File: src/rtl/tx_sched_arbiter_if.sv
// Signal bundle for tx_sched_arbiter: requester byte streams, transmit line and register port.
// The requester side is the master and the arbiter is the slave.
interface tx_sched_arbiter_if #(
   parameter int NUM_REQ = 4
);
   logic [NUM_REQ-1:0]   req_valid;
   logic [8*NUM_REQ-1:0] req_data;
   logic [NUM_REQ-1:0]   req_last;
   logic [NUM_REQ-1:0]   req_ready;
   logic                 tx_en;
   logic [7:0]           tx_data;
   logic [1:0]           cfg_addr;
   logic                 cfg_wr;
   logic [7:0]           cfg_wdata;
   logic                 cfg_rd;
   logic [7:0]           cfg_rdata;

   modport master (
      output req_valid, req_data, req_last, cfg_addr, cfg_wr, cfg_wdata, cfg_rd,
      input  req_ready, tx_en, tx_data, cfg_rdata
   );

   modport slave (
      input  req_valid, req_data, req_last, cfg_addr, cfg_wr, cfg_wdata, cfg_rd,
      output req_ready, tx_en, tx_data, cfg_rdata
   );
endinterface

File: src/rtl/tx_sched_arbiter.sv
// Round-robin scheduler sharing one byte-wide transmit line among NUM_REQ packet requesters,
// with inter-packet gap, maximum grant length, packet counter and a small register port.
module tx_sched_arbiter #(
   parameter int NUM_REQ = 4,
   parameter int MAX_LEN = 64
) (
   input  logic              clk,
   input  logic              rst_n,
   tx_sched_arbiter_if.slave bus,
   output logic [1:0]        dbg_state
);
   localparam int         IDX_W    = $clog2(NUM_REQ);
   localparam logic [7:0] LAST_CNT = 8'(MAX_LEN - 1);

   typedef enum logic [1:0] {S_IDLE = 2'd0, S_SEND = 2'd1, S_GAP = 2'd2} state_t;

   state_t             state_q, state_d;
   logic [IDX_W-1:0]   grant_q, ptr_q, pick, idx;
   logic               pick_found;
   logic [7:0]         byte_cnt_q, gap_cnt_q;
   logic               en_q, err_q;
   logic [NUM_REQ-1:0] mask_q, eligible;
   logic [7:0]         gap_q, pkt_cnt_q;
   logic               tx_en_q;
   logic [7:0]         tx_data_q, rdata_q, rd_mux, mask_rd;
   logic               sel_valid, sel_last, xfer, at_max, pkt_end, trunc;
   logic [7:0]         sel_data;

   // Handshake: a byte moves on a rising edge where req_valid[i] and req_ready[i] are both high;
   // ready depends only on state/grant, so a requester may not wait for ready before raising valid.
   assign eligible  = bus.req_valid & mask_q;
   assign sel_valid = bus.req_valid[grant_q];
   assign sel_last  = bus.req_last[grant_q];
   assign sel_data  = bus.req_data[{grant_q, 3'b000} +: 8];
   assign xfer      = (state_q == S_SEND) && sel_valid;
   assign at_max    = (byte_cnt_q == LAST_CNT);
   assign pkt_end   = xfer && (sel_last || at_max);
   assign trunc     = xfer && !sel_last && at_max;

   // First eligible requester after the last grant, wrapping around.
   always_comb begin
      pick       = '0;
      pick_found = 1'b0;
      idx        = '0;
      for (int k = 1; k <= NUM_REQ; k++) begin
         idx = IDX_W'((int'(ptr_q) + k) % NUM_REQ);
         if (!pick_found && eligible[idx]) begin
            pick_found = 1'b1;
            pick       = idx;
         end
      end
   end

   always_comb begin
      state_d       = state_q;
      bus.req_ready = '0;
      unique case (state_q)
         S_IDLE: if (en_q && pick_found) state_d = S_SEND;
         S_SEND: begin
            bus.req_ready[grant_q] = 1'b1;
            if (pkt_end) state_d = (gap_q != 8'd0) ? S_GAP : S_IDLE;
         end
         S_GAP:  if (gap_cnt_q == 8'd0) state_d = S_IDLE;
         default: state_d = S_IDLE;
      endcase
   end

   always_comb begin
      mask_rd               = '0;
      mask_rd[NUM_REQ-1:0]  = mask_q;
      rd_mux                = '0;
      unique case (bus.cfg_addr)
         2'd0: rd_mux = {5'b0, err_q, (state_q != S_IDLE), en_q};
         2'd1: rd_mux = mask_rd;
         2'd2: rd_mux = gap_q;
         2'd3: rd_mux = pkt_cnt_q;
         default: rd_mux = '0;
      endcase
   end

   always_ff @(posedge clk or negedge rst_n) begin
      if (!rst_n) begin
         state_q    <= S_IDLE;
         grant_q    <= '0;
         ptr_q      <= IDX_W'(NUM_REQ - 1);
         byte_cnt_q <= '0;
         gap_cnt_q  <= '0;
         en_q       <= 1'b0;
         err_q      <= 1'b0;
         mask_q     <= '1;
         gap_q      <= '0;
         pkt_cnt_q  <= '0;
         tx_en_q    <= 1'b0;
         tx_data_q  <= '0;
         rdata_q    <= '0;
      end else begin
         state_q <= state_d;
         if (state_q == S_IDLE && state_d == S_SEND) begin
            grant_q <= pick;
            ptr_q   <= pick;
         end
         if (pkt_end)   byte_cnt_q <= '0;
         else if (xfer) byte_cnt_q <= byte_cnt_q + 8'd1;
         // Gap length is latched at packet end so a GAP rewrite only affects later packets.
         if (pkt_end)                                    gap_cnt_q <= gap_q - 8'd1;
         else if (state_q == S_GAP && gap_cnt_q != 8'd0) gap_cnt_q <= gap_cnt_q - 8'd1;
         tx_en_q <= xfer;
         if (xfer) tx_data_q <= sel_data;
         if (bus.cfg_wr && bus.cfg_addr == 2'd0) en_q   <= bus.cfg_wdata[0];
         if (bus.cfg_wr && bus.cfg_addr == 2'd1) mask_q <= bus.cfg_wdata[NUM_REQ-1:0];
         if (bus.cfg_wr && bus.cfg_addr == 2'd2) gap_q  <= bus.cfg_wdata;
         if (trunc)                                                    err_q <= 1'b1;
         else if (bus.cfg_wr && bus.cfg_addr == 2'd0 && bus.cfg_wdata[2]) err_q <= 1'b0;
         if (bus.cfg_wr && bus.cfg_addr == 2'd3) pkt_cnt_q <= '0;
         else if (pkt_end)                       pkt_cnt_q <= pkt_cnt_q + 8'd1;
         if (bus.cfg_rd) rdata_q <= rd_mux;
      end
   end

   assign bus.tx_en     = tx_en_q;
   assign bus.tx_data   = tx_data_q;
   assign bus.cfg_rdata = rdata_q;
   assign dbg_state     = state_q;
endmodule

File: src/flat_wrapper.sv
// flat-port wrapper written by rule: the top's interface ports become plain ports
module tx_sched_arbiter_flat 
#(
   parameter int NUM_REQ = 4,
   parameter int MAX_LEN = 64
)
  (clk, rst_n, dbg_state, bus_req_valid, bus_req_data, bus_req_last, bus_cfg_addr, bus_cfg_wr, bus_cfg_wdata, bus_cfg_rd, bus_req_ready, bus_tx_en, bus_tx_data, bus_cfg_rdata);
  tx_sched_arbiter_if #(.NUM_REQ(NUM_REQ)) bus_i ();
  input  logic clk;
  input  logic rst_n;
  output logic [1:0] dbg_state;
  input wire logic [$bits(bus_i.req_valid)-1:0] bus_req_valid;
  input wire logic [$bits(bus_i.req_data)-1:0] bus_req_data;
  input wire logic [$bits(bus_i.req_last)-1:0] bus_req_last;
  input wire logic [$bits(bus_i.cfg_addr)-1:0] bus_cfg_addr;
  input wire logic [$bits(bus_i.cfg_wr)-1:0] bus_cfg_wr;
  input wire logic [$bits(bus_i.cfg_wdata)-1:0] bus_cfg_wdata;
  input wire logic [$bits(bus_i.cfg_rd)-1:0] bus_cfg_rd;
  output wire logic [$bits(bus_i.req_ready)-1:0] bus_req_ready;
  output wire logic [$bits(bus_i.tx_en)-1:0] bus_tx_en;
  output wire logic [$bits(bus_i.tx_data)-1:0] bus_tx_data;
  output wire logic [$bits(bus_i.cfg_rdata)-1:0] bus_cfg_rdata;
  assign bus_i.req_valid = bus_req_valid;
  assign bus_i.req_data = bus_req_data;
  assign bus_i.req_last = bus_req_last;
  assign bus_i.cfg_addr = bus_cfg_addr;
  assign bus_i.cfg_wr = bus_cfg_wr;
  assign bus_i.cfg_wdata = bus_cfg_wdata;
  assign bus_i.cfg_rd = bus_cfg_rd;
  assign bus_req_ready = bus_i.req_ready;
  assign bus_tx_en = bus_i.tx_en;
  assign bus_tx_data = bus_i.tx_data;
  assign bus_cfg_rdata = bus_i.cfg_rdata;
  tx_sched_arbiter #(.NUM_REQ(NUM_REQ), .MAX_LEN(MAX_LEN)) u_core (.clk(clk), .rst_n(rst_n), .bus(bus_i), .dbg_state(dbg_state));
endmodule
File: config.mk
export PLATFORM = asap7
export DESIGN_NAME = tx_sched_arbiter_flat
export DESIGN_NICKNAME = d
export VERILOG_FILES = /design/src/rtl/tx_sched_arbiter_if.sv /design/src/rtl/tx_sched_arbiter.sv /design/src/flat_wrapper.sv
export SDC_FILE = /design/constraint.sdc
export NUM_CORES = 1
export LEC_CHECK = 0
export BUFFER_PORTS_ARGS = -buffer_cell BUFx4_ASAP7_75t_R
export CAP_MARGIN = 30
export CORE_MARGIN = 1
export CORE_UTILIZATION = 51
export CORNER = BC
export CTS_CLUSTER_DIAMETER = 8
export DETAILED_ROUTE_END_ITERATION = 6
export GPL_TIMING_DRIVEN = 0
export PLACE_DENSITY = 0.83
export SYNTH_ARGS = -nofsm -noshare
export SYNTH_HDL_FRONTEND = slang
export SYNTH_SLANG_ARGS = --single-unit
File: constraint.sdc
# times in ps, capacitances in fF
create_clock -name clk -period 276 [get_ports clk]
set_input_delay 69 -clock clk [delete_from_list [all_inputs] [get_ports clk]]
set_output_delay 69 -clock clk [all_outputs]
set_load 5 [all_outputs]
; Word-level counts from Yosys, hierarchy flattened
; Cells that the tools add are included.
; W data, S select, Z words.
[word_totals]
n_memories = 0
regBits = 61
mem_bits_ro = 0
output_inout_bits = 23
ramBits = 0
latchBits = 0
inputBits = 54
wordCells = 104
[classes]
eq_ne = 7
multipliers = 0
muxes = 37
bitwise_logic = 1
order_cmp = 6
reduce_logical = 31
shift = 1
div = 0
n_addsub = 8
[ops]
columns = op, count
row1 = $mux W8, 6
row2 = $pmux W8 S4, 1
row3 = $shiftx A32 B6 Y8, 1
row4 = $add A8 B1 Y8 const B, 2
row5 = $logic_and A1 B1 Y1, 16
row6 = $mux W2, 8
row7 = $reduce_bool A8 Y1, 2
row8 = $sub A8 B1 Y8 const B, 2
row9 = $lt A2 B3 Y1 const B, 5
row10 = $mux W1, 13
row11 = $bmux W1 S2, 6
row12 = $reduce_bool A2 Y1, 5
row13 = $eq A8 B6 Y1 const B, 1
row14 = $logic_not A8 Y1, 1
row15 = $eq A2 B1 Y1 const B, 3
row16 = $eq A2 B2 Y1 const B, 3
row17 = $pmux W2 S3, 1
row18 = $add A2 B1 Y2 const B, 2
row19 = $add A2 B2 Y2 const B, 2
row20 = $and A4 B4 Y4, 1
row21 = $logic_not A1 Y1, 4
row22 = $logic_not A2 Y1, 2
row23 = $mux W4, 1
row24 = $demux W1 S2, 1
row25 = 2 further kinds, 2

; Longest topological paths before layout
; Gate-level depths: netlist of run 1.
[logic_depth]
ltp_word = 18
depth_mapped = 9
depth_no_buf = 7

; Least setup slack after synthesis of run 1
; No wires, ideal clock.
[synth_path]
kind = register -> register
start = register u_core.byte_cnt_q[1]
end = register u_core.pkt_cnt_q[7]
setup_slack_ps = 9.3
stages_incl_launch_ff = 8
n_path_buf = 0
arrival_ps = 252.0
synth_period_minus_slack_ps = 266.7
cell_sequence = DFFASRHQNx1 -> OR4x1 -> OR5x1 -> OA21x2 -> OR5x1 -> OR4x1 -> XOR2x2 -> AND2x2
[synth_between]
elab_chain_cells = 4
[synth_rtl]
columns = item, line_no
row1 = "start, declared", tx_sched_arbiter.sv:20  ; logic [7:0] byte_cnt_q, gap_cnt_q;
row2 = "start signal, assigned", tx_sched_arbiter.sv:103  ; else if (xfer) byte_cnt_q <= byte_cnt_q + 8'd1;
row3 = $eq A8 B6 Y1, tx_sched_arbiter.sv:36  ; assign at_max = (byte_cnt_q == LAST_CNT);
row4 = $logic_or A1 B1 Y1, tx_sched_arbiter.sv:37  ; assign pkt_end = xfer && (sel_last || at_max);
row5 = $logic_and A1 B1 Y1, tx_sched_arbiter.sv:37
row6 = $reduce_bool A2 Y1 (no line), -
row7 = "end signal, assigned", tx_sched_arbiter.sv:115  ; else if (pkt_end) pkt_cnt_q <= pkt_cnt_q + 8'd1;
row8 = "end, declared", tx_sched_arbiter.sv:23  ; logic [7:0] gap_q, pkt_cnt_q;
; Every way passes these cells.
; A chain may end at the register's enable or synchronous reset.

; Worst setup path in the final report of run 1
; Ends and elaborated chain as after synthesis.

==> summary.txt, run 1 <==
Clocking
  • Root Buffer: BUFx2
  • TritonCTS clock tree: built
  • Clock Latency Late Sink: 47 ps
  • Clock-pin transition on the worst setup and hold timing paths: 25 ps
  • Total CTS buffers: 9
  • CTS H-tree lvls: 3
  • Clk buf depth: 2
  • Cts hold-fix bufs: 0
  • Clock sink total: 61

Floorplanning
  • Row Count: 38
  • I/O pins: 77
  • Starting Density: 51.56%
  • Core ar.: 105.8 µm²
  • Die footprint: 152.3 µm²
  • Die Ht: 12.34 µm
  • Die width: 12.34 µm

STA
  • Worst Max-Slew Pin Slew: 142.9 ps
  • Min cycle time layout: 271.1 ps
  • Crit share post-route: 98.21%
  • Fmax achieved: 3.689 GHz
  • Final Hold Violating Endpoints: 0
  • Unrepaired setup endpoints after global routing: no
  • Slew margin rel.: 55.34%
  • Final Max Slew Viols: 0
  • Final setup violation count: 0
  • Fin Clk Skew: 4.641 ps

Pwr
  • Max IR drop VDD: 0.007690 V
  • Net Switching: 644.6 µW
  • Clock power share: 15.1%
  • Comb pwr share: 53.2%
  • Net Sw Frac: 39.76%
  • Seq pwr share: 31.7%
  • Pwr Density: 23580 nW/µm²
  • P_leak: 0.03534 µW
  • Internal power: 976.8 µW

Yosys
  • Synth area leaders: DFFASRHQNx1 42%, NAND2x1 6.1%, OA211x2 5.1%
  • Synth Area per Inst: 0.1327 µm²
  • Mapped Cells: 411
  • Dominant cell type by area after synthesis: DFFASRHQNx1
  • Synth top cells by count: 63 x INVx1, 61 x DFFASRHQNx1, 38 x NAND2x1
  • Yosys top cell area share: 42.38%
  • Main synth FF type: DFFASRHQNx1
  • Fraction of registers with async set/reset: 100.0%
  • Unique masters post-synth: 28
  • Sequential element share of the synthesized area: 42.38%
  • Ys Warns: 1
  • Cell Area, Synth: 54.56 µm²
  • Number of synthesized register bits: 61
  • Most frequent cell after synthesis: INVx1

Route
  • DRT iter0 DRCs: 110
  • Vias per cell: 6.498
  • Routed Antenna Nets: 0
  • Pre-antenna DRT Iters: 4
  • Final WL: 1124 µm
  • Via count: 4152
  • Drt drc: 0
  • Routed WL per cell: 1.759 µm

Global route
  • Total congestion overflow: 0
  • Overall Global Routing Usage: 9.257%
  • Largest net degree at the start of global routing: 62
  • Global-route wire length before repair: 1825 µm
  • Vias in the first global route: 3877

Layout
  • Post-route cell area: 68.77 µm²
  • Fin nets: 612
  • Area Overhead vs Synth: 26.06%
  • Final std cells w/o fill: 639
  • Diodes inserted: 0
  • Share of layout cells above drive strength 1: 35.35%

Worst setup path
  • Req. time, crit path: 309 ps
  • CP max stage cell: DFFASRHQNx1
  • Slowest Stage Delay on Critical Path: 58 ps
  • Crit. End Element: flip-flop
  • Worst-path fanout max: 5
  • CP arrival: 304 ps
  • Startpoint types: flip-flop
  • Critical path, cell by cell: OR4x1, OR5x1, OA21x2, OR5x1, OR4x1, XOR2x2, AND2x2
  • CP Class: reg2reg

Status
  • Outcome: finished clean

Place
  • Placed Area: 67.05 µm²
  • Placed wire-length estimate: 881.9 µm
  • IO buf count: 75
  • Dpl cells: 622
  • Placer Congestion: 0.5314

Worst hold path
  • Worst min path class: in2async

Flow run
  • Max-cap viol count: 0
## cell type report
| cell class | instances | area, µm² |
|---|---|---|
| inverter | 63 | 2.756 |
| tap | 76 | 2.216 |
| tie | 61 | 2.668 |
| clock inverter | 2 | 0.1604 |
| multi-input combinational | 267 | 27.25 |
| clock buffer | 14 | 1.443 |
| buffer | 18 | 1.327 |
| sequential | 61 | 23.12 |
| fill | 554 | 37.05 |
| timing repair buffer | 77 | 7.829 |
## final timing paths
| kind | start | cells after the start | end | slack [ps] |
|---|---|---|---|---|
| min in group clk | bus_cfg_wdata[7] | 2 | u_core.gap_q[7] | 38 |
| max in group asynchronous | rst_n | 1 | u_core.mask_q[1] | 176 |
| max | u_core.byte_cnt_q[1] | 7 | u_core.pkt_cnt_q[7] | 5 |
| max reg2reg | u_core.byte_cnt_q[1] | 7 | u_core.pkt_cnt_q[7] | 5 |
| min reg2reg | u_core.bus.cfg_rdata[5] | 1 | u_core.bus.cfg_rdata[5] | 39 |
| min | rst_n | 1 | u_core.bus.tx_data[0] | 32 |
## through the flow
step	worst slack (ps)	utilization, %	power, µW	hold WS [ps]	setup TNS (ps)
CTS	6.797	64.99	1623	37.92	0
global route	0.8462	64.99	1676	32.31	0
detailed placement	-5.721	63.36	1381	38.57	-5.721
floorplan	9.298	-	1200	36.87	0
finish	4.932	64.99	1621	31.51	0
global placement	-4.789	63.36	1368	37.74	-4.789
## sequential cells by signal, indices dropped and copies added (netlist names)
| name | count |
|---|---|
| u_core.bus.cfg_rdata | 8 |
| u_core.bus.tx_data | 8 |
| u_core.bus.tx_en | 1 |
| u_core.byte_cnt_q | 8 |
| u_core.dbg_state | 2 |
| u_core.en_q | 1 |
| u_core.err_q | 1 |
| u_core.gap_cnt_q | 8 |
| u_core.gap_q | 8 |
| u_core.grant_q | 2 |
| u_core.mask_q | 4 |
| u_core.pkt_cnt_q | 8 |
| u_core.ptr_q | 2 |
## placed cells by master (no fill, tap or decap), types with 6 or more instances in the layout
master       synthesis  routed
AND2x2              22      22
TIEHIx1              1      61
AO21x1              30      30
BUFx2               19      28
NAND2x1             38      38
OA21x2              16      16
BUFx4                0      75
OR3x1               25      25
NOR2x1              16      16
OA211x2             24      24
AND3x1              26      26
DFFASRHQNx1         61      61
OAI21x1             19      19
INVx1               63      63
XOR2x2               6       6
XNOR2x2             13      13
## cells by family after synthesis
group,synth area share [%]
xor+xnor,5.585
compound gates,20.18
buf+inv,7.590
simple gates,24.18
flops,42.38
other cells,0.08017
## layer usage
metal	part of all wire (%)	wire length (µm)	GRT usage (%)	vias up
M4	12	133	2.328	31
M5	2.6	29	2.709	0
M1	-	-	-	1611
M6	0	0	0	0
M3	49	552	18.22	269
M2	36	408	22.22	2241
M7	0	0	0	-
## power by group through the flow
stage | Clock [µW] | Sequential, µW | Combinational (µW)
global placement | 0 | 519 | 849
finish | 245 | 513 | 863
floorplan | 0 | 507 | 693
detailed placement | 0 | 523 | 858
CTS | 245 | 514 | 864
global route | 256 | 521 | 899
## worst max-delay path: cells and delay by family, from the launching register on
family,cells,cell delay [ps]
xor gates and xnor gates,1,26
DFF,1,58
and+or+nand+nor,5,156
AOI/OAI and AO/OA,1,17
## what timing repair did
| item | CTS | global route |
|---|---|---|
| gates resized for setup | 1 | 0 |
| setup buffers | 2 | 0 |
| setup endpoints to repair | 5 | 0 |
Power figures use the tool's default switching activity.
==> run 2, diff against run 1 <==
--- a/config.mk
+++ b/config.mk
@@ -5,15 +5,16 @@
 export SDC_FILE = /design/constraint.sdc
 export NUM_CORES = 1
 export LEC_CHECK = 0
+export ABC_AREA = 1
 export BUFFER_PORTS_ARGS = -buffer_cell BUFx4_ASAP7_75t_R
 export CAP_MARGIN = 30
 export CORE_MARGIN = 1
-export CORE_UTILIZATION = 51
+export CORE_UTILIZATION = 52
 export CORNER = BC
 export CTS_CLUSTER_DIAMETER = 8
 export DETAILED_ROUTE_END_ITERATION = 6
 export GPL_TIMING_DRIVEN = 0
-export PLACE_DENSITY = 0.83
+export PLACE_DENSITY = 0.84
 export SYNTH_ARGS = -nofsm -noshare
 export SYNTH_HDL_FRONTEND = slang
 export SYNTH_SLANG_ARGS = --single-unit
==> summary.txt, run 2 <==
Status
  • Outcome: finished clean

STA
  • Crit share post-route: 96.94%
  • Min cycle time layout: 267.6 ps
  • Fmax achieved: 3.737 GHz
  • Setup TNS: 0 ps
  • Final Max Slew Viols: 0
  • Final setup violation count: 0
  • Fin Clk Skew: 4.752 ps
  • Worst Max-Slew Pin Slew: 150.1 ps
  • Slew margin rel.: 53.08%
  • Unrepaired setup endpoints after global routing: no
  • Final Hold Violating Endpoints: 0

Worst setup path
  • R2r worst-path depth: 11
  • Crit. End Element: flip-flop
  • CP arrival: 303 ps
  • Reg2Reg Setup Slack: 8 ps
  • Worst setup path startpoint: u_core.grant_q[0]
  • Req. time, crit path: 312 ps
  • Worst-path fanout max: 10
  • Startpoint types: flip-flop
  • Crit Reg-Reg Endpoint: u_core.pkt_cnt_q[4]
  • RR Startpoint: u_core.grant_q[0]
  • CP Class: reg2reg

Pwr
  • Comb pwr share: 63.7%
  • Max IR drop VDD: 0.01360 V
  • Net Sw Frac: 48.34%
  • Net Switching: 932.9 µW
  • Pwr Density: 26260 nW/µm²
  • P_leak: 0.03670 µW
  • Seq pwr share: 25.2%
  • Internal power: 997.0 µW
  • Clock power share: 11.1%

Place
  • IO buf count: 74
  • Placer Congestion: 0.5568
  • Dpl cells: 660
  • Placed wire-length estimate: 929.3 µm

Layout
  • Area Overhead vs Synth: 24.91%
  • Share of layout cells above drive strength 1: 27.79%
  • Final std cells w/o fill: 679
  • Diodes inserted: 0
  • Fin nets: 650
  • Most frequent cells in the layout: 74 x INVx1, 74 x BUFx4, 61 x DFFASRHQNx1, 61 x TIEHIx1, 48 x AO21x1
  • Fill count: 557
  • Area taken by flip-flops and latches: 23.12 µm²
  • Multi-input logic area: 30.62 µm²

Worst hold path
  • Worst min path class: in2async

Yosys
  • Synth top cells by count: 75 x INVx1, 61 x DFFASRHQNx1, 48 x AO21x1
  • Ys Warns: 1
  • Mapped Cells: 448
  • Sequential element share of the synthesized area: 39.31%
  • Synth area leaders: DFFASRHQNx1 39%, AO21x1 7.1%, NOR2x1 6.1%
  • Number of synthesized register bits: 61
  • Unique masters post-synth: 35
  • Yosys top cell area share: 39.31%
  • Synth Area per Inst: 0.1313 µm²
  • Most frequent cell after synthesis: INVx1
  • Fraction of registers with async set/reset: 100.0%
  • Main synth FF type: DFFASRHQNx1
  • Cell Area, Synth: 58.83 µm²
  • Dominant cell type by area after synthesis: DFFASRHQNx1

Route
  • Vias per cell: 6.608
  • Length of routed M3 wiring: 597 µm
  • Routed WL per cell: 1.741 µm
  • M2 WL: 401 µm
  • Final WL: 1182 µm
  • Routed Antenna Nets: 0
  • Pre-antenna DRT Iters: 4
  • M4 WL: 124 µm
  • Drt drc: 0
  • Via count: 4487
  • DRT iter0 DRCs: 108

Global route
  • Total congestion overflow: 0
  • Overall Global Routing Usage: 9.389%
  • Largest net degree at the start of global routing: 62
  • Global-route wire length before repair: 1992 µm
  • Vias in the first global route: 4339

Clocking
  • Clock-pin transition on the worst setup and hold timing paths: 28 ps
  • Clock Latency Late Sink: 48 ps
  • Total CTS buffers: 9
  • TritonCTS clock tree: built
  • Cts hold-fix bufs: 0
  • Clk buf depth: 2
  • Root Buffer: BUFx2
  • CTS H-tree lvls: 3
  • Clock sink total: 61

Floorplanning
  • Starting Density: 52.79%
  • Die Ht: 12.64 µm
  • Die width: 12.64 µm
  • I/O pins: 77
  • Core ar.: 111.5 µm²
  • Die footprint: 159.7 µm²
  • Row Count: 39

Flow run
  • Max-cap viol count: 0
## run 2: metrics by stage
step | util, % | total power, µW | setup slack, ps | hold slack (ps) | cell area, µm²
after floorplan | - | 1498 | 20.22 | 43.21 | 61.45
after global placement | 63.96 | 1680 | -12.71 | 45.74 | 71.28
after detailed placement | 63.96 | 1698 | -16.14 | 46.43 | 71.28
after CTS | 65.82 | 1924 | 2.193 | 36.15 | 73.35
after global routing | 65.93 | 2002 | 0.1662 | 32.80 | 73.48
final | 65.93 | 1930 | 8.439 | 29.99 | 73.48
## run 2: what timing repair did
action | 4_1_cts | 5_1_grt
endpoints found under the hold margin | 0 | 0
setup buffers | 3 | 0
resized for setup | 0 | 3
pin swaps | 1 | 0
endpoints found under the setup margin | 7 | 2
## run 2: cell type report
type	instances	area share [%]
Multi-Input combinational cell	292	41.67
Sequential cell	61	31.47
Timing Repair Buffer	77	10.71
Inverter	77	4.663
Tie cell	61	3.631
Tap cell	78	3.095
Buffer	17	2.381
Clock inverter	7	1.488
Clock buffer	9	0.8929
## run 2: metal layers
metal	part of all wire [%]	track usage, %	vias up
M1	-	-	1715
M2	34	21.08	2396
M3	51	18.87	313
M4	10	2.269	63
M5	4.9	3.848	0
M6	0	0	0
M7	0	0	-
## run 2: cells by family (layout without fill, tap and decap cells)
kind of cell / after synthesis / count (layout) / share of synthesized area (%)
and+or+nand+nor: 151 / 151 / 24.98
AOI/OAI and AO/OA: 136 / 136 / 25.50
buffers and inverters: 94 / 187 / 8.773
DFF: 61 / 61 / 39.31
xor gates and xnor gates: 5 / 5 / 1.363
other: 1 / 61 / 0.07435
## run 2: power groups by stage
| stage | clock [µW] | sequential, µW | combinational (µW) |
|---|---|---|---|
| 2_1_floorplan | 0 | 491 | 1010 |
| 3_3_place_gp | 0 | 499 | 1180 |
| 3_5_place_dp | 0 | 501 | 1200 |
| 4_1_cts | 215 | 486 | 1220 |
| 5_1_grt | 228 | 491 | 1280 |
| 6_report | 215 | 485 | 1230 |
## run 2: critical path, cell delays in order, from the launching register on
cell	delay, ps
DFFASRHQNx1	46
BUFx6f	17
BUFx6f	17
AND2x2	16
OAI21x1	7
NAND2x1	15
NOR2x2	23
NOR2x1	26
BUFx6f	22
AND3x1	26
AO21x1	15
AND3x2	19
## run 2: how the worst max path moves through the flow
stage                                     end  slack, ps  cells past startpoint
after CTS                    bus_req_ready[1]          2                      5
after floorplan           u_core.gap_cnt_q[7]         20                     10
after detailed placement  u_core.gap_cnt_q[7]        -16                     11
final                     u_core.pkt_cnt_q[4]          8                     11
after global placement    u_core.gap_cnt_q[7]        -13                     11
after global routing      u_core.gap_cnt_q[5]        0.2                     13
==> run 3, diff against run 2 <==
--- a/config.mk
+++ b/config.mk
@@ -6,15 +6,16 @@
 export NUM_CORES = 1
 export LEC_CHECK = 0
 export ABC_AREA = 1
-export BUFFER_PORTS_ARGS = -buffer_cell BUFx4_ASAP7_75t_R
 export CAP_MARGIN = 30
 export CORE_MARGIN = 1
-export CORE_UTILIZATION = 52
+export CORE_UTILIZATION = 64
 export CORNER = BC
 export CTS_CLUSTER_DIAMETER = 8
 export DETAILED_ROUTE_END_ITERATION = 6
+export DONT_BUFFER_PORTS = 1
 export GPL_TIMING_DRIVEN = 0
-export PLACE_DENSITY = 0.84
+export HOLD_SLACK_MARGIN = 5.0
+export PLACE_DENSITY = 0.87
 export SYNTH_ARGS = -nofsm -noshare
 export SYNTH_HDL_FRONTEND = slang
 export SYNTH_SLANG_ARGS = --single-unit
==> constraint.sdc (replaced) <==
# times in ps, capacitances in fF
create_clock -name clk -period 288 [get_ports clk]
set_input_delay 72 -clock clk [delete_from_list [all_inputs] [get_ports clk]]
set_output_delay 72 -clock clk [all_outputs]
set_load 5 [all_outputs]
==> summary.txt, run 3 (synthesis results as in run 2) <==
Floorplanning
  • Core ar.: 90.32 µm²
  • Die Ht: 11.59 µm
  • I/O pins: 77
  • Row Count: 35
  • Die width: 11.59 µm
  • Die footprint: 134.3 µm²
  • Starting Density: 65.13%

Route
  • Drt drc: 0
  • Length of routed M3 wiring: 582 µm
  • DRT iter0 DRCs: 82
  • M2 WL: 350 µm
  • Pre-antenna DRT Iters: 3
  • M4 WL: 126 µm
  • Final WL: 1127 µm
  • Via count: 4156
  • Routed WL per cell: 1.872 µm
  • Vias per cell: 6.904
  • Routed Antenna Nets: 0

Layout
  • Diodes inserted: 0
  • Fin nets: 581
  • Final std cells w/o fill: 602
  • Final Util: 72.83%
  • Most frequent cells in the layout: 75 x INVx1, 61 x DFFASRHQNx1, 61 x TIEHIx1
  • Commonest non-fill, non-tap cell in the layout: INVx1
  • Area Overhead vs Synth: 11.82%
  • Share of layout cells above drive strength 1: 17.86%

Worst setup path
  • CP arrival: 307 ps
  • Most common cell on crit path: BUFx6f
  • Req. time, crit path: 321 ps
  • CP max stage cell: DFFASRHQNx1
  • Crit. End Element: flip-flop
  • Critical path, cell by cell: BUFx6f, AND2x2, OAI21x1, NAND2x1, NOR2x2, NOR2x1, BUFx6f, AND3x1, AO21x1, AND3x2
  • Slowest Stage Delay on Critical Path: 62 ps
  • Startpoint types: flip-flop
  • Worst-path fanout max: 10
  • Crit-path leading delay family: simple AND/OR/NAND/NOR gates
  • CP Buf/Inv Count: 2
  • CP Class: reg2reg

Global route
  • Overall Global Routing Usage: 10.57%
  • Vias in the first global route: 4055
  • Total congestion overflow: 0
  • Global-route wire length before repair: 1852 µm
  • Largest net degree at the start of global routing: 61

STA
  • Worst Max-Slew Pin Slew: 67.63 ps
  • Min cycle time layout: 274.7 ps
  • Unrepaired setup endpoints after global routing: no
  • Fmax achieved: 3.641 GHz
  • Hold_ws: 6.114 ps
  • Final Max Slew Viols: 0
  • Final Hold Violating Endpoints: 0
  • Crit share post-route: 95.36%
  • Final setup violation count: 0
  • Fin Clk Skew: 3.695 ps
  • Slew margin rel.: 78.87%
  • Setup TNS: 0 ps

Pwr
  • Internal power: 929.8 µW
  • P_leak: 0.03148 µW
  • Max IR drop VDD: 0.008853 V
  • Seq pwr share: 26.5%
  • Net Switching: 849.9 µW
  • Net Sw Frac: 47.75%
  • Clock power share: 13.4%
  • Pwr Density: 27050 nW/µm²
  • Comb pwr share: 60.1%

Place
  • Placed wire-length estimate: 888.6 µm
  • Dpl cells: 578
  • Placer Congestion: 0.5368
  • IO buf count: 0

Clocking
  • CTS resizes: 0
  • Root Buffer: BUFx2
  • TritonCTS clock tree: built
  • Total CTS buffers: 9
  • Clock sink total: 61
  • Clock-pin transition on the worst setup and hold timing paths: 25 ps
  • Clk buf depth: 2
  • CTS H-tree lvls: 3
  • Clock Latency Late Sink: 46 ps

Status
  • Outcome: finished clean

Flow run
  • Max-cap viol count: 0

Worst hold path
  • Worst min path class: in2async
[run 3: layer usage]
metal  up-vias  share of wire [%]  global-route usage (%)
M7           -                  0                       0
M6           0                  0                       0
M5           0                5.9                   4.464
M4          68                 11                   3.032
M3         279                 52                   22.24
M2        2232                 31                   22.05
M1        1577                  -                       -
[run 3: metrics by stage]
stage          worst slack [ps]  power [µW]  cell area [µm²]
6_report                  13.35        1780            65.79
5_1_grt                   1.676        1845            65.79
4_1_cts                  0.9575        1760            65.29
3_5_place_dp              2.651        1523            63.50
3_3_place_gp              7.196        1505            63.50
2_1_floorplan             32.22        1435            61.45
[run 3: final cells by class]
| type | count | area [µm²] |
|---|---|---|
| fillers | 449 | 24.54 |
| flip-flops and latches | 61 | 23.12 |
| multi-input cells | 292 | 30.50 |
| plain buffers | 17 | 1.750 |
| well taps | 70 | 2.041 |
| tie cells | 61 | 2.668 |
| clock buffers | 12 | 1.298 |
| repair buffers | 8 | 0.6561 |
| clock inverters | 4 | 0.3353 |
| inverters | 77 | 3.412 |
[run 3: worst paths after layout]
path,from,end,slack (ps),cells after the start
max,u_core.grant_q[0],u_core.pkt_cnt_q[4],13,10
min,rst_n,u_core.byte_cnt_q[5],6,0
max reg2reg,u_core.grant_q[0],u_core.pkt_cnt_q[4],13,10
min reg2reg,u_core.byte_cnt_q[3],u_core.byte_cnt_q[3],48,1
max in group asynchronous,rst_n,u_core.ptr_q[1],237,0
min in group clk,bus_cfg_wdata[1],u_core.mask_q[1],24,1
[run 3: repair_timing]
item	4_1_cts	5_1_grt
hold buffers	1	2
setup buffers	1	4
pin swaps	0	1
setup endpoints to repair	1	6
gates cloned	0	0
endpoints found under the hold margin	2	7
[run 3: power groups by stage]
stage	clock, µW	combinational, µW	sequential [µW]
2_1_floorplan	0	965	471
4_1_cts	238	1050	471
3_5_place_dp	0	1040	480
6_report	239	1070	471
3_3_place_gp	0	1030	478
5_1_grt	250	1120	477
